This design was run with a modified .lib file in place of the original IHP SG13G2 PDK's. Gate delays, capacitances and power were changed (see the excerpt below), so these are not the results of the original IHP SG13G2. The PDK's .lef, .gds and wire RC files are unchanged.

[config.mk]
export PLATFORM = ihp-sg13g2
export DESIGN_NAME = song_select_ctrl
export DESIGN_NICKNAME = d
export VERILOG_FILES = /design/src/rtl/song_sel_pkg.sv /design/src/rtl/btn_debounce.sv /design/src/rtl/song_select_ctrl.sv
export SDC_FILE = /design/constraint.sdc
export NUM_CORES = 1
export LEC_CHECK = 0
export BUFFER_PORTS_ARGS = -buffer_cell sg13g2_buf_1
export CORE_ASPECT_RATIO = 1.75
export CORE_UTILIZATION = 56
export DETAILED_ROUTE_END_ITERATION = 8
export GPL_TIMING_DRIVEN = 0
export LIB_FILES = /design/modified/sg13g2_stdcell_typ_1p20V_25C.lib
export PLACE_DENSITY_LB_ADDON = 0.3
export SYNTH_ARGS = -nofsm -noshare
export SYNTH_HDL_FRONTEND = slang
export SYNTH_SLANG_ARGS = --single-unit
[constraint.sdc]
create_clock -name CLK -period 2 [get_ports CLK]
set_input_delay 0.2 -clock CLK [delete_from_list [all_inputs] [get_ports CLK]]
set_output_delay 0.2 -clock CLK [all_outputs]
set_load 0.05 [all_outputs]
[src/rtl/song_sel_pkg.sv]
// Shared definitions for the song-select front panel: FSM states, event codes
// and the one-hot ROM select encoder.
package song_sel_pkg;

   localparam int IDX_W     = 2;
   localparam int MAX_SONGS = 4;

   typedef enum logic [1:0] {
      IDLE  = 2'd0,
      PLAY  = 2'd1,
      PAUSE = 2'd2,
      GAP   = 2'd3
   } sel_state_t;

   typedef enum logic [2:0] {
      EV_NONE = 3'd0,
      EV_PLAY = 3'd1,
      EV_NEXT = 3'd2,
      EV_PREV = 3'd3,
      EV_DONE = 3'd4
   } sel_event_t;

   function automatic logic [MAX_SONGS-1:0] idx_onehot(input logic [IDX_W-1:0] idx);
      return 4'b0001 << idx;
   endfunction

endpackage

[src/rtl/btn_debounce.sv]
// Synchronises and debounces one raw button; emits a single-cycle pulse when
// the debounced level rises.
module btn_debounce #(
   parameter int DEB_CYCLES = 1_000_000
) (
   input  logic CLK,
   input  logic RST,
   input  logic btn_raw,
   output logic press
);

   localparam int CNT_W = (DEB_CYCLES > 1) ? $clog2(DEB_CYCLES) : 1;
   localparam logic [CNT_W-1:0] CNT_LAST = CNT_W'(DEB_CYCLES - 1);

   logic             sync1_reg;
   logic             sync2_reg;
   logic             stable_reg;
   logic             press_reg;
   logic [CNT_W-1:0] cnt_reg;

   always_ff @(posedge CLK) begin
      if (RST) begin
         sync1_reg  <= 1'b0;
         sync2_reg  <= 1'b0;
         stable_reg <= 1'b0;
         press_reg  <= 1'b0;
         cnt_reg    <= '0;
      end else begin
         sync1_reg <= btn_raw;
         sync2_reg <= sync1_reg;
         press_reg <= 1'b0;
         // Any sample agreeing with the stable level restarts the qualification window.
         if (sync2_reg == stable_reg) begin
            cnt_reg <= '0;
         end else if (cnt_reg == CNT_LAST) begin
            stable_reg <= sync2_reg;
            press_reg  <= sync2_reg;
            cnt_reg    <= '0;
         end else begin
            cnt_reg <= cnt_reg + 1'b1;
         end
      end
   end

   assign press = press_reg;

endmodule

[src/rtl/song_select_ctrl.sv]
// Front-panel song sequencer: debounced play/next/prev, song_done auto-advance
// and a silent gap between songs so the player restarts cleanly.
module song_select_ctrl
   import song_sel_pkg::*;
#(
   parameter int DEB_CYCLES = 1_000_000,
   parameter int GAP_CYCLES = 5_000_000,
   parameter int NUM_SONGS  = 3,
   parameter int AUTO_NEXT  = 1
) (
   input  logic                 CLK,
   input  logic                 RST,
   input  logic                 btn_play,
   input  logic                 btn_next,
   input  logic                 btn_prev,
   input  logic                 song_done,
   output logic                 start,
   output logic [NUM_SONGS-1:0] en,
   output logic [1:0]           song_idx,
   output logic [1:0]           state_o
);

   localparam int GAP_W = (GAP_CYCLES > 1) ? $clog2(GAP_CYCLES) : 1;
   localparam logic [GAP_W-1:0] GAP_LAST = GAP_W'(GAP_CYCLES - 1);
   localparam logic [IDX_W-1:0] IDX_LAST = IDX_W'(NUM_SONGS - 1);

   logic [2:0]           btn_raw;
   logic [2:0]           btn_press;
   sel_event_t           ev;

   sel_state_t           state_reg, state_next;
   logic [IDX_W-1:0]     idx_reg, idx_next;
   logic [GAP_W-1:0]     gap_cnt_reg, gap_cnt_next;
   logic [NUM_SONGS-1:0] en_reg, en_next;
   logic                 start_reg;

   logic [IDX_W-1:0]     idx_inc;
   logic [IDX_W-1:0]     idx_dec;
   logic [IDX_W-1:0]     idx_step;
   logic                 is_step;

   assign btn_raw = {btn_prev, btn_next, btn_play};

   generate
      for (genvar gi = 0; gi < 3; gi++) begin : g_deb
         btn_debounce #(.DEB_CYCLES(DEB_CYCLES)) u_deb (
            .CLK     (CLK),
            .RST     (RST),
            .btn_raw (btn_raw[gi]),
            .press   (btn_press[gi])
         );
      end
   endgenerate

   // Only the highest-priority event of a cycle is acted on; the rest are dropped.
   always_comb begin
      ev = EV_NONE;
      if (btn_press[0])      ev = EV_PLAY;
      else if (btn_press[1]) ev = EV_NEXT;
      else if (btn_press[2]) ev = EV_PREV;
      else if (song_done)    ev = EV_DONE;
   end

   assign idx_inc  = (idx_reg == IDX_LAST) ? '0 : idx_reg + 1'b1;
   assign idx_dec  = (idx_reg == '0) ? IDX_LAST : idx_reg - 1'b1;
   assign is_step  = (ev == EV_NEXT) || (ev == EV_PREV);
   assign idx_step = (ev == EV_NEXT) ? idx_inc : idx_dec;

   always_comb begin
      state_next   = state_reg;
      idx_next     = idx_reg;
      gap_cnt_next = gap_cnt_reg;
      case (state_reg)
         IDLE: begin
            if (ev == EV_PLAY)  state_next = PLAY;
            else if (is_step)   idx_next   = idx_step;
         end
         PLAY: begin
            if (ev == EV_PLAY) begin
               state_next = PAUSE;
            end else if (is_step) begin
               idx_next     = idx_step;
               state_next   = GAP;
               gap_cnt_next = '0;
            end else if (ev == EV_DONE) begin
               if (AUTO_NEXT != 0) begin
                  idx_next     = idx_inc;
                  state_next   = GAP;
                  gap_cnt_next = '0;
               end else begin
                  state_next = IDLE;
               end
            end
         end
         PAUSE: begin
            if (ev == EV_PLAY) begin
               state_next = PLAY;
            end else if (is_step) begin
               idx_next   = idx_step;
               state_next = IDLE;
            end
         end
         GAP: begin
            // Button events win over gap expiry in the same cycle.
            if (ev == EV_PLAY) begin
               state_next = IDLE;
            end else if (is_step) begin
               idx_next     = idx_step;
               gap_cnt_next = '0;
            end else if (gap_cnt_reg == GAP_LAST) begin
               state_next = PLAY;
            end else begin
               gap_cnt_next = gap_cnt_reg + 1'b1;
            end
         end
         default: state_next = IDLE;
      endcase
   end

   assign en_next = NUM_SONGS'(idx_onehot(idx_next));

   always_ff @(posedge CLK) begin
      if (RST) begin
         state_reg   <= IDLE;
         idx_reg     <= '0;
         gap_cnt_reg <= '0;
         en_reg      <= NUM_SONGS'(1);
         start_reg   <= 1'b0;
      end else begin
         state_reg   <= state_next;
         idx_reg     <= idx_next;
         gap_cnt_reg <= gap_cnt_next;
         en_reg      <= en_next;
         start_reg   <= (state_next == PLAY);
      end
   end

   assign start    = start_reg;
   assign en       = en_reg;
   assign song_idx = idx_reg;
   assign state_o  = state_reg;

endmodule
[ihp-sg13g2_excerpts/config.mk]
# Excerpt of ihp-sg13g2/config.mk
# A value set with ?= is a default, which the design's own settings replace.
export DONT_USE_CELLS += \
sg13g2_lgcp_1 \
sg13g2_sighold \
sg13g2_slgcp_1 \
sg13g2_dfrbp_2
export MIN_ROUTING_LAYER    ?= Metal2
export MAX_ROUTING_LAYER    ?= Metal5
[ihp-sg13g2_excerpts/tech.lef]
# Excerpt of ihp-sg13g2/lef/sg13g2_tech.lef
LAYER Metal1
  TYPE ROUTING ;
  DIRECTION HORIZONTAL ;
  PITCH 0.42 ;
  WIDTH 0.16 ;
END Metal1
LAYER Metal2
  TYPE ROUTING ;
  DIRECTION VERTICAL ;
  PITCH 0.48 ;
  WIDTH 0.20 ;
END Metal2
LAYER Metal3
  TYPE ROUTING ;
  DIRECTION HORIZONTAL ;
  PITCH 0.42 ;
  WIDTH 0.20 ;
END Metal3
LAYER Metal4
  TYPE ROUTING ;
  DIRECTION VERTICAL ;
  PITCH 0.48 ;
  WIDTH 0.20 ;
END Metal4
LAYER Metal5
  TYPE ROUTING ;
  DIRECTION HORIZONTAL ;
  PITCH 0.42 ;
  WIDTH 0.20 ;
END Metal5
# Excerpt of ihp-sg13g2/lef/sg13g2_stdcell.lef
SITE CoreSite
  CLASS CORE ;
  SIZE 0.48 BY 3.78 ;
END CoreSite
[ihp-sg13g2_excerpts/setRC.tcl]
# Excerpt of ihp-sg13g2/setRC.tcl
# Resistance in kohm and capacitance in pF, per um of wire. Final timing uses extracted values instead.
set_layer_rc -layer Metal2 -resistance 2.53519E-03 -capacitance 1.69121E-04
set_layer_rc -layer Metal3 -resistance 1.54329E-03 -capacitance 1.82832E-04
set_layer_rc -layer Metal4 -resistance 6.31424E-04 -capacitance 1.66454E-04
set_layer_rc -layer Metal5 -resistance 6.84051E-04 -capacitance 8.57431E-05
set_wire_rc -signal -resistance 2.07259E-03 -capacitance 1.73072E-04
set_wire_rc -clock -resistance 2.48603E-03 -capacitance 1.44812E-04
[ihp-sg13g2_excerpts/modified/cells.lib]
/* modified .lib: these are not the original PDK's values */
/* Excerpt of the modified library that the flow read. Cells: for some kinds of gate, the type with
   the most total area after synthesis (run 1). Some cells of the worst setup path after layout (run
   1) are included. Delay tables are given for some arcs of that path, cut to the rows and columns
   near its slews and loads. Where several tables fit an arc's edges, the slowest sets its delay;
   tables that set no delay on this path are left out. Further tables are examples, with their first
   few index points only. Other cells, attributes and tables are omitted. */
/* /design/modified/sg13g2_stdcell_typ_1p20V_25C.lib (modified) */
library (sg13g2_stdcell_typ_1p20V_25C) {
  delay_model : table_lookup;
  capacitive_load_unit (1,pf);
  leakage_power_unit : "1pW";
  time_unit : "1ns";
  voltage_unit : "1V";
  input_threshold_pct_fall : 50;
  input_threshold_pct_rise : 50;
  nom_voltage : 1.2;
  output_threshold_pct_fall : 50;
  output_threshold_pct_rise : 50;
  slew_lower_threshold_pct_fall : 20;
  slew_lower_threshold_pct_rise : 20;
  slew_upper_threshold_pct_fall : 80;
  slew_upper_threshold_pct_rise : 80;
  power_lut_template (POWER_7x7ds1) {
    variable_1 : input_transition_time;
    variable_2 : total_output_net_capacitance;
  }
  lu_table_template (TIMING_DELAY_7x7ds1) {
    variable_1 : input_net_transition;
    variable_2 : total_output_net_capacitance;
  }
  power_lut_template (passive_POWER_7x1ds1) {
    variable_1 : input_transition_time;
  }
  cell (sg13g2_a21oi_1) {
    area : 9.072;
    cell_leakage_power : 81.2787;
    pin (Y) {
      direction : "output";
      function : "!((A1*A2)+B1)";
      max_capacitance : 0.3;
    }
    pin (A1) {
      direction : "input";
      capacitance : 0.00364684;
    }
    pin (A2) {
      direction : "input";
      capacitance : 0.00368988;
    }
    pin (B1) {
      direction : "input";
      capacitance : 0.00348273;
    }
  }
  cell (sg13g2_a221oi_1) {
    area : 14.5152;
    pin (Y) {
      direction : "output";
      function : "!((A1*A2)+(B1*B2)+C1)";
      max_capacitance : 0.3;
      timing () {
        related_pin : "A2";
        timing_sense : negative_unate;
        timing_type : combinational;
        when : "(A1 * !B1 * !B2 * !C1)";
        cell_fall (TIMING_DELAY_7x7ds1) {
          index_1 ("0.0186, 0.0966, 0.174");
          index_2 ("0.001, 0.0234");
          values ( \
            "0.0491303, 0.13823", \
            "0.0786701, 0.171468", \
            "0.0997459, 0.201207" \
          );
        }
      }
    }
    pin (A1) {
      direction : "input";
      capacitance : 0.00358953;
    }
    pin (A2) {
      direction : "input";
      capacitance : 0.00363299;
    }
    pin (B1) {
      direction : "input";
      capacitance : 0.00353868;
    }
    pin (B2) {
      direction : "input";
      capacitance : 0.00365491;
    }
    pin (C1) {
      direction : "input";
      capacitance : 0.00345564;
    }
  }
  cell (sg13g2_and3_1) {
    area : 12.7008;
    cell_leakage_power : 86.5306;
    pin (X) {
      direction : "output";
      function : "(A*B*C)";
      max_capacitance : 0.3;
    }
    pin (A) {
      direction : "input";
      capacitance : 0.00294144;
    }
    pin (B) {
      direction : "input";
      capacitance : 0.00291672;
    }
    pin (C) {
      direction : "input";
      capacitance : 0.00292608;
    }
  }
  cell (sg13g2_and4_2) {
    area : 16.3296;
    pin (X) {
      direction : "output";
      function : "(A*B*C*D)";
      max_capacitance : 0.6;
      timing () {
        related_pin : "C";
        timing_sense : positive_unate;
        timing_type : combinational;
        cell_rise (TIMING_DELAY_7x7ds1) {
          index_1 ("0.0186, 0.0966, 0.174, 0.3294");
          index_2 ("0.001, 0.0468");
          values ( \
            "0.233025, 0.37319", \
            "0.274206, 0.415405", \
            "0.307474, 0.450306", \
            "0.361714, 0.50911" \
          );
        }
      }
    }
    pin (A) {
      direction : "input";
      capacitance : 0.00275346;
    }
    pin (B) {
      direction : "input";
      capacitance : 0.00289139;
    }
    pin (C) {
      direction : "input";
      capacitance : 0.00288885;
    }
    pin (D) {
      direction : "input";
      capacitance : 0.00289664;
    }
  }
  cell (sg13g2_buf_16) {
    area : 45.36;
    pin (X) {
      direction : "output";
      function : "A";
      max_capacitance : 4.8;
      timing () {
        related_pin : "A";
        timing_sense : positive_unate;
        timing_type : combinational;
        cell_rise (TIMING_DELAY_7x7ds1) {
          index_1 ("0.0186, 0.0966");
          index_2 ("0.001, 0.3744");
          values ( \
            "0.0873126, 0.20271", \
            "0.146032, 0.263291" \
          );
        }
      }
    }
    pin (A) {
      direction : "input";
      capacitance : 0.0260863;
    }
  }
  cell (sg13g2_buf_8) {
    area : 23.5872;
    cell_leakage_power : 339.418;
    pin (X) {
      direction : "output";
      function : "A";
      max_capacitance : 2.4;
      timing () {
        related_pin : "A";
        timing_sense : positive_unate;
        timing_type : combinational;
        cell_rise (TIMING_DELAY_7x7ds1) {
          index_1 ("0.0186, 0.0966, 0.174");
          index_2 ("0.001, 0.1872, 0.312");
          values ( \
            "0.0871578, 0.200789, 0.269222", \
            "0.146138, 0.261604, 0.329804", \
            "0.184511, 0.303039, 0.371093" \
          );
        }
      }
    }
    pin (A) {
      direction : "input";
      capacitance : 0.0131056;
    }
  }
  cell (sg13g2_dfrbpq_1) {
    area : 48.9888;
    cell_leakage_power : 245.048;
    pin (Q) {
      direction : "output";
      function : "IQ";
      max_capacitance : 0.3;
    }
    pin (CLK) {
      direction : "input";
      capacitance : 0.00382216;
      internal_power () {
        rise_power (passive_POWER_7x1ds1) {
          index_1 ("0.0186, 0.0966, 0.174");
          values ( \
            "0.00950025, 0.00916803, 0.00919073" \
          );
        }
      }
    }
    pin (D) {
      direction : "input";
      capacitance : 0.00195908;
    }
    pin (RESET_B) {
      direction : "input";
      capacitance : 0.00701959;
    }
    ff (IQ,IQN) {
      clear : "RESET_B'";
      clocked_on : "CLK";
      next_state : "D";
    }
  }
  cell (sg13g2_dfrbpq_2) {
    area : 50.8032;
    pin (Q) {
      direction : "output";
      function : "IQ";
      max_capacitance : 0.6;
      timing () {
        related_pin : "CLK";
        timing_sense : non_unate;
        timing_type : rising_edge;
        cell_rise (TIMING_DELAY_7x7ds1) {
          index_1 ("0.0186, 0.0966, 0.174");
          index_2 ("0.001, 0.0468");
          values ( \
            "0.254568, 0.363652", \
            "0.311643, 0.420713", \
            "0.350687, 0.459733" \
          );
        }
      }
    }
    pin (CLK) {
      direction : "input";
      capacitance : 0.0038351;
    }
    pin (D) {
      direction : "input";
      capacitance : 0.00196413;
    }
    pin (RESET_B) {
      direction : "input";
      capacitance : 0.00708039;
    }
    ff (IQ,IQN) {
      clear : "RESET_B'";
      clocked_on : "CLK";
      next_state : "D";
    }
  }
  cell (sg13g2_inv_1) {
    area : 5.4432;
    cell_leakage_power : 47.2524;
    pin (Y) {
      direction : "output";
      function : "!(A)";
      max_capacitance : 0.3;
      timing () {
        related_pin : "A";
        timing_sense : negative_unate;
        timing_type : combinational;
        cell_rise (TIMING_DELAY_7x7ds1) {
          index_1 ("0.0186, 0.0966");
          index_2 ("0.001, 0.0234, 0.039");
          values ( \
            "0.0230325, 0.0950845, 0.143513", \
            "0.0446134, 0.142664, 0.193023" \
          );
        }
      }
    }
    pin (A) {
      direction : "input";
      capacitance : 0.00395708;
    }
  }
  cell (sg13g2_nand4_1) {
    area : 10.8864;
    cell_leakage_power : 84.2461;
    pin (Y) {
      direction : "output";
      function : "!(A*B*C*D)";
      max_capacitance : 0.3;
      timing () {
        related_pin : "A";
        timing_sense : negative_unate;
        timing_type : combinational;
        cell_rise (TIMING_DELAY_7x7ds1) {
          index_1 ("0.0186, 0.0966");
          index_2 ("0.001, 0.0234, 0.039");
          values ( \
            "0.0291622, 0.0971051, 0.143368", \
            "0.0562021, 0.143378, 0.191038" \
          );
        }
      }
    }
    pin (A) {
      direction : "input";
      capacitance : 0.00422041;
    }
    pin (B) {
      direction : "input";
      capacitance : 0.0044252;
    }
    pin (C) {
      direction : "input";
      capacitance : 0.00445273;
    }
    pin (D) {
      direction : "input";
      capacitance : 0.00440903;
    }
  }
  cell (sg13g2_nor2_1) {
    area : 7.2576;
    cell_leakage_power : 70.485;
    pin (Y) {
      direction : "output";
      function : "!(A+B)";
      max_capacitance : 0.3;
      timing () {
        related_pin : "A";
        timing_sense : negative_unate;
        timing_type : combinational;
        cell_rise (TIMING_DELAY_7x7ds1) {
          index_1 ("0.0186, 0.0966, 0.174");
          index_2 ("0.001, 0.0234, 0.039");
          values ( \
            "0.0398505, 0.164271, 0.249561", \
            "0.0623301, 0.193838, 0.279415", \
            "0.0745446, 0.219636, 0.306305" \
          );
        }
      }
      internal_power () {
        related_pin : "B";
        rise_power (POWER_7x7ds1) {
          index_1 ("0.0186, 0.0966");
          index_2 ("0.001, 0.0234");
          values ( \
            "0.00180351, 0.00214083", \
            "0.00173615, 0.00193633" \
          );
        }
      }
    }
    pin (A) {
      direction : "input";
      capacitance : 0.00413532;
    }
    pin (B) {
      direction : "input";
      capacitance : 0.00396992;
    }
  }
  cell (sg13g2_o21ai_1) {
    area : 9.072;
    cell_leakage_power : 79.7832;
    pin (Y) {
      direction : "output";
      function : "!((A1+A2)*B1)";
      max_capacitance : 0.3;
      timing () {
        related_pin : "A2";
        timing_sense : negative_unate;
        timing_type : combinational;
        cell_rise (TIMING_DELAY_7x7ds1) {
          index_1 ("0.0966, 0.174");
          index_2 ("0.001, 0.0234, 0.039");
          values ( \
            "0.142394, 0.408227, 0.58274", \
            "0.175838, 0.464608, 0.63983" \
          );
        }
      }
    }
    pin (A1) {
      direction : "input";
      capacitance : 0.00488875;
    }
    pin (A2) {
      direction : "input";
      capacitance : 0.00484387;
    }
    pin (B1) {
      direction : "input";
      capacitance : 0.00465396;
    }
  }
  cell (sg13g2_or4_1) {
    area : 14.5152;
    cell_leakage_power : 60.8134;
    pin (X) {
      direction : "output";
      function : "(A+B+C+D)";
      max_capacitance : 0.3;
      timing () {
        related_pin : "A";
        timing_sense : positive_unate;
        timing_type : combinational;
        cell_rise (TIMING_DELAY_7x7ds1) {
          index_1 ("0.0186, 0.0966");
          index_2 ("0.001, 0.0234, 0.039");
          values ( \
            "0.0695765, 0.141307, 0.186817", \
            "0.113949, 0.185522, 0.231048" \
          );
        }
      }
    }
    pin (A) {
      direction : "input";
      capacitance : 0.00364887;
    }
    pin (B) {
      direction : "input";
      capacitance : 0.00352098;
    }
    pin (C) {
      direction : "input";
      capacitance : 0.00347479;
    }
    pin (D) {
      direction : "input";
      capacitance : 0.00335903;
    }
  }
  cell (sg13g2_tiehi) {
    area : 7.2576;
    cell_leakage_power : 38.3236;
    pin (L_HI) {
      direction : "output";
      function : "1";
    }
  }
  cell (sg13g2_xor2_1) {
    area : 14.5152;
    cell_leakage_power : 179.272;
    pin (X) {
      direction : "output";
      function : "(A^B)";
      max_capacitance : 0.3;
      timing () {
        related_pin : "A";
        timing_sense : non_unate;
        timing_type : combinational;
        cell_rise (TIMING_DELAY_7x7ds1) {
          index_1 ("0.0186, 0.0966, 0.174");
          index_2 ("0.001, 0.0234");
          values ( \
            "0.0651861, 0.21164", \
            "0.096947, 0.248381", \
            "0.116384, 0.279309" \
          );
        }
      }
      internal_power () {
        related_pin : "B";
        rise_power (POWER_7x7ds1) {
          index_1 ("0.0186, 0.0966, 0.174");
          index_2 ("0.001, 0.0234");
          values ( \
            "0.00497244, 0.00467945", \
            "0.0044848, 0.00444595", \
            "0.00437588, 0.0043907" \
          );
        }
      }
    }
    pin (A) {
      direction : "input";
      capacitance : 0.00603253;
    }
    pin (B) {
      direction : "input";
      capacitance : 0.00539239;
    }
  }
}
Results with the modified .lib:
* Use of the excerpt's cells after synthesis (run 1) *
cells by type
  library cell      count  area of all instances (sq um)
  dfrbpq_1          103    5,045.8
  nor2_1            80     580.6
  xor2_1            31     450.0
  nand4_1           41     446.3
  o21ai_1           25     226.8
  buf_8             7      165.1
  a21oi_1           17     154.2
  and3_1            12     152.4
  inv_1             27     147.0
  a221oi_1          9      130.6
  or4_1             8      116.1
  buf_16            2      90.7
  and4_2            2      32.7
  tiehi             1      7.3
  other types (23)  213    2,269.7
  total             578    10,015.4

* Slew, load and delay along the final worst setup path (run 1) *
Loads are pin plus wire capacitance. Wire resistance can move a delay away from a plain table lookup.

start of the path
  path type = register -> register
  launch clock arrival = 0.6142 ns

arc by arc
  library cell  arc     transitions  input wire delay (ns)  input slew (ns)  fanout  load capacitance (pF)  cell delay (ns)  output arrival (ns)
  dfrbpq_2      CLK->Q  rise->rise   0.0000                 0.0628           4       0.0187                 0.3290           0.9431
  and3_2        A->X    rise->rise   0.0002                 0.0767           2       0.0129                 0.2285           1.1718
  and4_2        D->X    rise->rise   0.0002                 0.0732           2       0.0167                 0.3152           1.4872
  and4_2        C->X    rise->rise   0.0004                 0.0972           1       0.0160                 0.3206           1.8081
  buf_8         A->X    rise->rise   0.0002                 0.0952           3       0.0670                 0.1855           1.9938
  buf_16        A->X    rise->rise   0.0012                 0.0738           2       0.0337                 0.1390           2.1340
  buf_1         A->X    rise->rise   0.0004                 0.0384           2       0.0203                 0.1787           2.3131
  a221oi_1      A2->Y   rise->fall   0.0007                 0.1406           1       0.0062                 0.1135           2.4273
  o21ai_1       A2->Y   fall->rise   0.0000                 0.1090           1       0.0025                 0.1661           2.5934

end of the path
  data arrival time = 2.5935 ns
  required time = 2.4019 ns
  path slack = -0.1916 ns

Results with the modified .lib:
==> results of run 1 <==
==> stage by stage <==
step	cell area [um^2]	util	cells	hold slack (ns)
floorplan	10800	-	680	0.309
global placement	10900	0.619	692	0.354
detailed placement	11000	0.627	711	0.353
CTS	12400	0.708	774	0.0174
global route	12800	0.730	798	0.0585
finish	12800	0.730	798	0.0459
==> worst reg2reg max path: stages, from the launching register on <==
cell	delay, ns
dfrbpq_2	0.33
and3_2	0.23
and4_2	0.32
and4_2	0.32
buf_8	0.19
buf_16	0.14
buf_1	0.18
a221oi_1	0.11
o21ai_1	0.17
==> worst paths after layout <==
kind / slack [ns] / start / endpoint / depth (start not counted)
min reg2reg: 0.38 / g_deb[0].u_deb.sync1_reg / g_deb[0].u_deb.sync2_reg / 1
min: 0.05 / song_done / start / 4
max reg2reg: -0.19 / gap_cnt_reg[2] / gap_cnt_reg[18] / 8
max: -0.19 / gap_cnt_reg[2] / gap_cnt_reg[18] / 8
==> cell type report <==
| cell class | count | area share |
|---|---|---|
| timing repair buffer | 97 | 0.0853 |
| buffer | 20 | 0.0301 |
| inverter | 27 | 0.0115 |
| sequential | 103 | 0.398 |
| clock buffer | 26 | 0.0650 |
| multi-input combinational | 422 | 0.351 |
| tie | 103 | 0.0585 |
==> power by group through the flow <==
| stage | sequential, mW | combinational [mW] | clock, mW |
|---|---|---|---|
| after floorplan | 2.43 | 0.0590 | 0 |
| after global placement | 2.43 | 0.0696 | 0 |
| after detailed placement | 2.43 | 0.0741 | 0 |
| after CTS | 2.38 | 0.0862 | 2.18 |
| after global routing | 2.38 | 0.104 | 2.26 |
| final | 2.38 | 0.0946 | 2.14 |
==> cell usage after synthesis, types with 12 or more instances <==
library cell,count,area [um^2]
dfrbpq_1,103,5050
nor2_1,80,581
nand4_1,41,446
nand3_1,38,345
xor2_1,31,450
nand2_1,29,210
inv_1,27,147
xnor2_1,27,392
o21ai_1,25,227
a21oi_1,17,154
nor3_1,17,154
nor4_1,14,152
nor2b_1,13,118
and3_1,12,152
==> layer usage <==
layer,vias to the layer above,track usage,part of all wire
Metal1,2457,-,-
Metal2,2145,0.248,0.57
Metal3,272,0.0994,0.32
Metal4,0,0.0199,0.12
Metal5,-,0,0
==> cell families (layout without fill, tap and decap cells) <==
family | Yosys count | count (layout) | share of synthesized area
AND/OR/NAND/NOR | 302 | 302 | 0.290
flip-flops | 103 | 103 | 0.504
AO/OA/AOI/OAI | 62 | 62 | 0.0647
XOR/XNOR | 58 | 58 | 0.0841
buffers and inverters | 52 | 170 | 0.0567
other | 1 | 103 | 0.000725
==> what timing repair did <==
action,CTS,global route
gates resized for setup,72,35
setup buffers,38,27
cloned,0,0
pin swaps,22,31
hold buffers,4,0
setup endpoints to repair,72,65
hold endpoints to repair,4,0
==> impl_metrics.ini, run 1 <==
[status]
outcome = finished, violations left
violations = fanout limit, setup timing

[floorplan]
initial_core_util = 0.571
ios = 14
die_h_um = 212
dieArea_um2 = 28800
n_tap_cell = 0
rows = 46
fp.dieW_um = 136
core_area_um2 = 17500

[yosys]
ys_warn_count = 1
ys_seq_area_frac = 0.504
synth-seq-cells = 103
syn_inst = 578
synth_cell_types = 37
ys.flop_type = dfrbpq_1
synth_area_um2 = 10000
syn_area_per_cell_um2 = 17.3

[setup_path]
crit_type = reg -> reg
crit_chain = and3_2 > and4_2 > and4_2 > buf_8 > buf_16 > buf_1 > a221oi_1 > o21ai_1
arrival_ns = 2.59
max_stage_delay_ns = 0.33
end_kind = register
required_ns = 2.40
crit_slowest_cell = dfrbpq_2
crit_path_start_kind = register
path_max_fanout = 4
worst-path-buf-inv = 3
cp_common_cell = and4_2
cp_top_family = simple AND/OR/NAND/NOR gates

[timing]
hold_viol = 0
slew_headroom = 0.789
final.min_clock_period_ns = 2.19
fin_skew_ns = 0.00713
setup_tns_ns = -1.66
fin_ws_ns = -0.192
tightest_slew_ns = 0.530
setup_viol = 18
drv_fanout = 1
rsz0062_at_grt = true
max_freq_mhz = 456
period_share = 1.10
slew_violations = 0

[global_routing]
grt_pass1_vias = 4632
antenna_found_initial = 0
grt_overflow_total = 0
grt_pass1_wl_um = 28800
grt_max_degree = 17
grt_usage = 0.0878

[power]
leakage_nw = 239
intPower_mw = 3.76
ir_drop_mv = 3.26
power_mw = 4.62
p_seq_frac = 0.516
cellPowerDensity_nw_per_um2 = 361
power.switching_mw = 0.861
comb_power_share = 0.020
p_clk_frac = 0.463
p_sw_frac = 0.186

[routing]
wl_metal3_um = 5770
ant_nets = 0
drc = 0
wire_per_inst_um = 22.9
firstDrtPassIters = 4
dr_wl_metal4_um = 2160
drt_iter0_markers = 456
via_per_inst = 6.11
vias = 4874
drt_wl_total_um = 18300
wl_metal2_um = 10300

[place]
gp_congestion = 0.460
dp_hpwl_um = 12600
place_ws_ns = -0.919
numPortBuffers = 12

[cells_and_area]
layout_common_cells = 103 x tiehi, 78 x nor2_1, 76 x dfrbpq_1
syn2layout_area_growth_pct = 27.7
antennaDiodeCount = 0
fillers = 769
fin_nets = 797
multiInputGateArea_um2 = 4490
regArea_um2 = 5090
largest_reg_flops = 60
final_common_cell = tiehi
drive_gt1_frac = 0.167

[clock_network]
cts_max_path_buffers = 2
cts_root_buffer = buf_8
cts_tree = built
h-tree-depth = 4
insertion_delay_ns = 0.62
clkSinkCount = 103
cts_made_buffers = 17
clk_pin_slew_ns = 0.06

[flow_run]
drv_cap = 0

[min_path]
hold_path_class = in -> reg
No activity file was read; power rests on OpenSTA's default activity.
==> run 2, diff against run 1 <==
--- a/config.mk
+++ b/config.mk
@@ -12,6 +12,7 @@
 export GPL_TIMING_DRIVEN = 0
 export LIB_FILES = /design/modified/sg13g2_stdcell_typ_1p20V_25C.lib
 export PLACE_DENSITY_LB_ADDON = 0.3
+export RECOVER_POWER = 100
 export SYNTH_ARGS = -nofsm -noshare
 export SYNTH_HDL_FRONTEND = slang
 export SYNTH_SLANG_ARGS = --single-unit
Results with the modified .lib:
==> run 2 against run 1 <==
  * The flow still finishes with violations (fanout limit, setup timing)
  * Worst hold slack worse by 0.0031 ns
  * Final cell count unchanged
  * Sequential share of layout area up 0.082 points
  * Routed wire length up 0.24%
  * Non-clock buffer count unchanged
  * Clock power about the same
  * Sequential power about the same
  * Core utilization down 0.23 points
  * Register-to-register slack about the same
  * Final area down 0.31%
  * Worst setup slack worse by 0.0032 ns
  * Combinational power down 0.7%
  * Largest cell class unchanged
  * Largest power group unchanged
==> impl_metrics.ini, run 2 (same netlist as run 1, synthesis figures left out) <==
[setup_path]
r2r_setup_slack_ns = -0.19
critPathCapture = gap_cnt_reg[8]
startpoint = gap_cnt_reg[2]
crit_path_start_kind = register
end_kind = register
reg2reg_to = gap_cnt_reg[8]
required_ns = 2.37
r2r-start = gap_cnt_reg[2]
reg2regPathDepth = 8
path_max_fanout = 7
crit_type = reg -> reg
arrival_ns = 2.57

[power]
p_sw_frac = 0.187
intPower_mw = 3.76
p_clk_frac = 0.464
p_seq_frac = 0.516
cellPowerDensity_nw_per_um2 = 362
ir_drop_mv = 3.26
power.switching_mw = 0.863
leakage_nw = 239
comb_power_share = 0.020

[floorplan]
core_area_um2 = 17500
rows = 46
ios = 14
dieArea_um2 = 28800
die_h_um = 212
fp.dieW_um = 136
initial_core_util = 0.571
n_tap_cell = 0

[cells_and_area]
antennaDiodeCount = 0
largest_reg_flops = 60
fillers = 778
final_common_cell = tiehi
layout_common_cells = 103 x tiehi, 79 x dfrbpq_1, 78 x nor2_1
fin_nets = 797
drive_gt1_frac = 0.152
syn2layout_area_growth_pct = 27.3

[routing]
ant_nets = 0
wire_per_inst_um = 22.9
drc = 0
via_per_inst = 6.11
drt_wl_total_um = 18300
firstDrtPassIters = 4
drt_iter0_markers = 419
vias = 4876

[global_routing]
grt_max_degree = 17
grt_usage = 0.0878
antenna_found_initial = 0
grt_pass1_vias = 4632
grt_pass1_wl_um = 28800
grt_overflow_total = 0

[place]
place_ws_ns = -0.919
gp_congestion = 0.460
numPortBuffers = 12
dp_hpwl_um = 12600

[timing]
setup_tns_ns = -3.20
hold_viol = 0
slew_headroom = 0.789
period_share = 1.10
rsz0062_at_grt = true
max_freq_mhz = 456
drv_fanout = 1
fin_ws_ns = -0.195
fin_skew_ns = 0.00717
slew_violations = 0
setup_viol = 53
final.min_clock_period_ns = 2.19
tightest_slew_ns = 0.530

[clock_network]
h-tree-depth = 4
clk_pin_slew_ns = 0.06
cts_max_path_buffers = 2
insertion_delay_ns = 0.62
cts_tree = built
cts_made_buffers = 17
cts_root_buffer = buf_8
clkSinkCount = 103

[min_path]
min_path_cells = 4
hold_path_class = in -> reg

[status]
violations = fanout limit, setup timing
outcome = finished, violations left

[flow_run]
drv_cap = 0
==> run 2: area by class of cell <==
| cell class | count | area [um^2] | share of cell area |
|---|---|---|---|
| inverters | 27 | 147 | 0.0115 |
| repair buffers | 97 | 1080 | 0.0850 |
| flip-flops and latches | 103 | 5090 | 0.399 |
| plain buffers | 20 | 374 | 0.0293 |
| clock buffers | 26 | 831 | 0.0652 |
| tie cells | 103 | 748 | 0.0586 |
| multi-input cells | 422 | 4470 | 0.351 |
==> run 2: per-layer routing <==
metal	vias up	wire length, um	GRT usage
Metal4	2	2120	0.0199
Metal1	2456	-	-
Metal5	-	0	0
Metal3	262	5820	0.0994
Metal2	2156	10400	0.248
==> run 2: how the worst min path moves through the flow <==
stage	startpoint	endpoint	slack (ns)
after CTS	song_done	start	0.02
after global routing	song_done	start	0.06
after global placement	g_deb[0].u_deb.sync1_reg	g_deb[0].u_deb.sync2_reg	0.35
after floorplan	btn_play	g_deb[0].u_deb.sync1_reg	0.31
after detailed placement	g_deb[0].u_deb.sync1_reg	g_deb[0].u_deb.sync2_reg	0.35
final	song_done	start	0.04
==> run 2: metrics by stage <==
stage	area, um^2	hold slack (ns)	utilization	total power [mW]	cells
after floorplan	10800	0.309	-	2.49	680
after global placement	10900	0.354	0.619	2.50	692
after detailed placement	11000	0.353	0.627	2.50	711
after CTS	12400	0.0174	0.708	4.64	774
after global routing	12700	0.0585	0.727	4.74	798
final	12700	0.0428	0.727	4.62	798
==> run 2: critical path: stages, from the launching register on <==
cell,delay (ns)
dfrbpq_2,0.33
and3_2,0.23
and4_2,0.31
and4_2,0.32
buf_8,0.19
buf_16,0.14
buf_16,0.13
a221oi_1,0.08
o21ai_1,0.22
==> run 2: power groups by stage <==
stage / registers [mW] / logic (mW) / clock network, mW
after global routing: 2.38 / 0.104 / 2.26
after detailed placement: 2.43 / 0.0741 / 0
after floorplan: 2.43 / 0.0590 / 0
after CTS: 2.38 / 0.0862 / 2.18
after global placement: 2.43 / 0.0696 / 0
final: 2.38 / 0.0939 / 2.14
==> run 2: timing repair <==
| action | 4_1_cts | 5_1_grt |
|---|---|---|
| setup buffers | 38 | 27 |
| pin swaps | 22 | 31 |
| hold endpoints to repair | 4 | 0 |
| endpoints found under the setup margin | 72 | 65 |
| hold buffers | 4 | 0 |
| gates resized for setup | 72 | 35 |
==> run 3, diff against run 2 <==
--- a/config.mk
+++ b/config.mk
@@ -5,9 +5,10 @@
 export SDC_FILE = /design/constraint.sdc
 export NUM_CORES = 1
 export LEC_CHECK = 0
+export ABC_AREA = 1
 export BUFFER_PORTS_ARGS = -buffer_cell sg13g2_buf_1
 export CORE_ASPECT_RATIO = 1.75
-export CORE_UTILIZATION = 56
+export CORE_UTILIZATION = 55
 export DETAILED_ROUTE_END_ITERATION = 8
 export GPL_TIMING_DRIVEN = 0
 export LIB_FILES = /design/modified/sg13g2_stdcell_typ_1p20V_25C.lib
Results with the modified .lib:
==> run 3 against run 2 <==
  * The flow still finishes with violations (fanout limit, setup timing)
  * Critical path depth up 4
  * Final cell count increased by 5.4%
  * First-iteration DRC count fell by 36%
  * Core utilization rose by 4.6 points
  * Global-route usage about the same
  * Total power rose by 0.69%
  * Synthesized cell count is 2.9% lower
  * Clock-buffer cell count rose by 6
  * Sequential power hardly changed
  * Non-clock buffer count rose by 41
==> impl_metrics.ini, run 3 <==
[yosys]
ys.flop_type = dfrbpq_1
synth_area_um2 = 8850
synth-seq-cells = 103
ys_seq_area_frac = 0.570
yosys-top-cells-count = 106 x nor2_1, 103 x dfrbpq_1, 93 x nor3_1
synth_cell_types = 28
synth_compound_area_frac = 0.0416
syn_area_per_cell_um2 = 15.8
yosysMostFrequentCell = nor2_1
synth_area_leader_cell = dfrbpq_1
synth_comb_area_leader = simple AND/OR/NAND/NOR gates
synth_mux_area_frac = 0
synth_xor_area_frac = 0.00984
yosys.area.top_type_share = 0.570
synthSimpleGateAreaFrac = 0.314
ys_warn_count = 1
syn_inst = 561
netlist_top_cells_area = dfrbpq_1 57%, nor3_1 9.5%, nor2_1 8.7%

[setup_path]
end_kind = register
required_ns = 2.41
arrival_ns = 2.63
crit_path_start_kind = register
crit_type = reg -> reg
path_max_fanout = 3
r2r-start = gap_cnt_reg[0]
startpoint = gap_cnt_reg[0]

[cells_and_area]
antennaDiodeCount = 0
largest_reg_flops = 60
final_common_cell = buf_1
fin_nets = 834
utilization = 0.773
finalNonFillerCells = 841
stdcell_area_um2 = 12300
drive_gt1_frac = 0.209
syn2layout_area_growth_pct = 38.8
layout_common_cells = 126 x buf_1, 103 x tiehi, 90 x nor2_1

[floorplan]
dieArea_um2 = 26500
core_area_um2 = 15900
die_h_um = 203
n_tap_cell = 0
ios = 14
fp.dieW_um = 131
initial_core_util = 0.557
rows = 44

[global_routing]
grt_usage = 0.0879
grt_pass1_vias = 4367
grt_overflow_total = 0
grt_max_degree = 17
grt_pass1_wl_um = 26600
antenna_found_initial = 0

[timing]
max_freq_mhz = 450
fin_skew_ns = 0.00558
slew_headroom = 0.848
fin_ws_ns = -0.222
slew_violations = 0
setup_tns_ns = -2.14
final.min_clock_period_ns = 2.22
setup_viol = 26
hold_ws_ns = 0.102
hold_viol = 0
drv_fanout = 1
period_share = 1.11
rsz0062_at_grt = true
tightest_slew_ns = 0.381

[routing]
wl_metal2_um = 10300
ant_nets = 0
firstDrtPassIters = 4
dr_wl_metal4_um = 1060
top_layer = Metal5
wl_metal3_um = 5310
drt_iter0_markers = 270
drt_wl_total_um = 16700
vias = 4606
via_per_inst = 5.48
wire_per_inst_um = 19.9
drc = 0

[place]
place_ws_ns = -0.815
numPortBuffers = 13
gp_congestion = 0.457
placed_cells = 688
dp_hpwl_um = 9800
place_area_um2 = 9820

[clock_network]
h-tree-depth = 4
cts_root_buffer = buf_8
insertion_delay_ns = 0.62
cts_made_buffers = 17
cts_max_path_buffers = 2
cts_tree = built
clk_pin_slew_ns = 0.06
clkSinkCount = 103

[power]
cellPowerDensity_nw_per_um2 = 379
intPower_mw = 3.78
p_clk_frac = 0.471
comb_power_share = 0.018
p_seq_frac = 0.512
ir_drop_mv = 6.85
p_sw_frac = 0.187
leakage_nw = 194
power_mw = 4.65
power.switching_mw = 0.871

[status]
violations = fanout limit, setup timing
outcome = finished, violations left

[min_path]
hold_path_class = in -> reg
hp-start = RST

[flow_run]
drv_cap = 0
run 3: worst paths after layout:
path | slack (ns) | cells past startpoint | endpoint
max reg2reg | -0.22 | 12 | gap_cnt_reg[17]
min reg2reg | 0.38 | 1 | g_deb[1].u_deb.sync2_reg
min | 0.10 | 4 | g_deb[2].u_deb.press
max | -0.22 | 12 | gap_cnt_reg[17]
run 3: cells by family after synthesis:
| logic type | after synthesis |
|---|---|
| AND/OR/NAND/NOR | 317 |
| flip-flops | 103 |
| buffers and inverters | 98 |
| AO/OA/AOI/OAI | 36 |
| XOR/XNOR | 6 |
| other | 1 |
run 3: repair_timing:
| item | 4_1_cts | 5_1_grt |
|---|---|---|
| endpoints found under the setup margin | 63 | 82 |
| gates resized for setup | 60 | 78 |
| pin swaps | 45 | 34 |
| setup buffers | 134 | 27 |
| hold buffers | 4 | 0 |
| endpoints found under the hold margin | 5 | 0 |
run 3: critical path, stage by stage, from the launching register on:
cell and delay [ns]:
dfrbpq_2 0.32, nand3_1 0.17, nor2_2 0.13, inv_4 0.06, nor3_2 0.13, nand2_2 0.11, nor3_2 0.12, nand2_2 0.10
nor3_2 0.10, nand3_1 0.26, buf_1 0.23, buf_1 0.15, a221oi_1 0.14
run 3: cell type report:
cell class	count	area, um^2
inverter	86	506
sequential	103	5080
fill	626	3610
timing repair buffer	146	1350
buffer	12	196
multi-input combinational	359	3530
clock buffer	32	875
tie	103	748
run 3: routing by layer:
layer	vias to the layer above	GRT usage
Metal2	2028	0.274
Metal3	197	0.0999
Metal1	2374	-
Metal4	7	0.00177
Metal5	-	0
run 3: power groups by stage:
stage          clock network, mW  logic (mW)  registers (mW)
2_1_floorplan                  0      0.0457            2.43
3_3_place_gp                   0      0.0549            2.43
3_5_place_dp                   0      0.0587            2.43
4_1_cts                     2.22      0.0676            2.38
5_1_grt                     2.30      0.0902            2.38
6_report                    2.19      0.0814            2.38
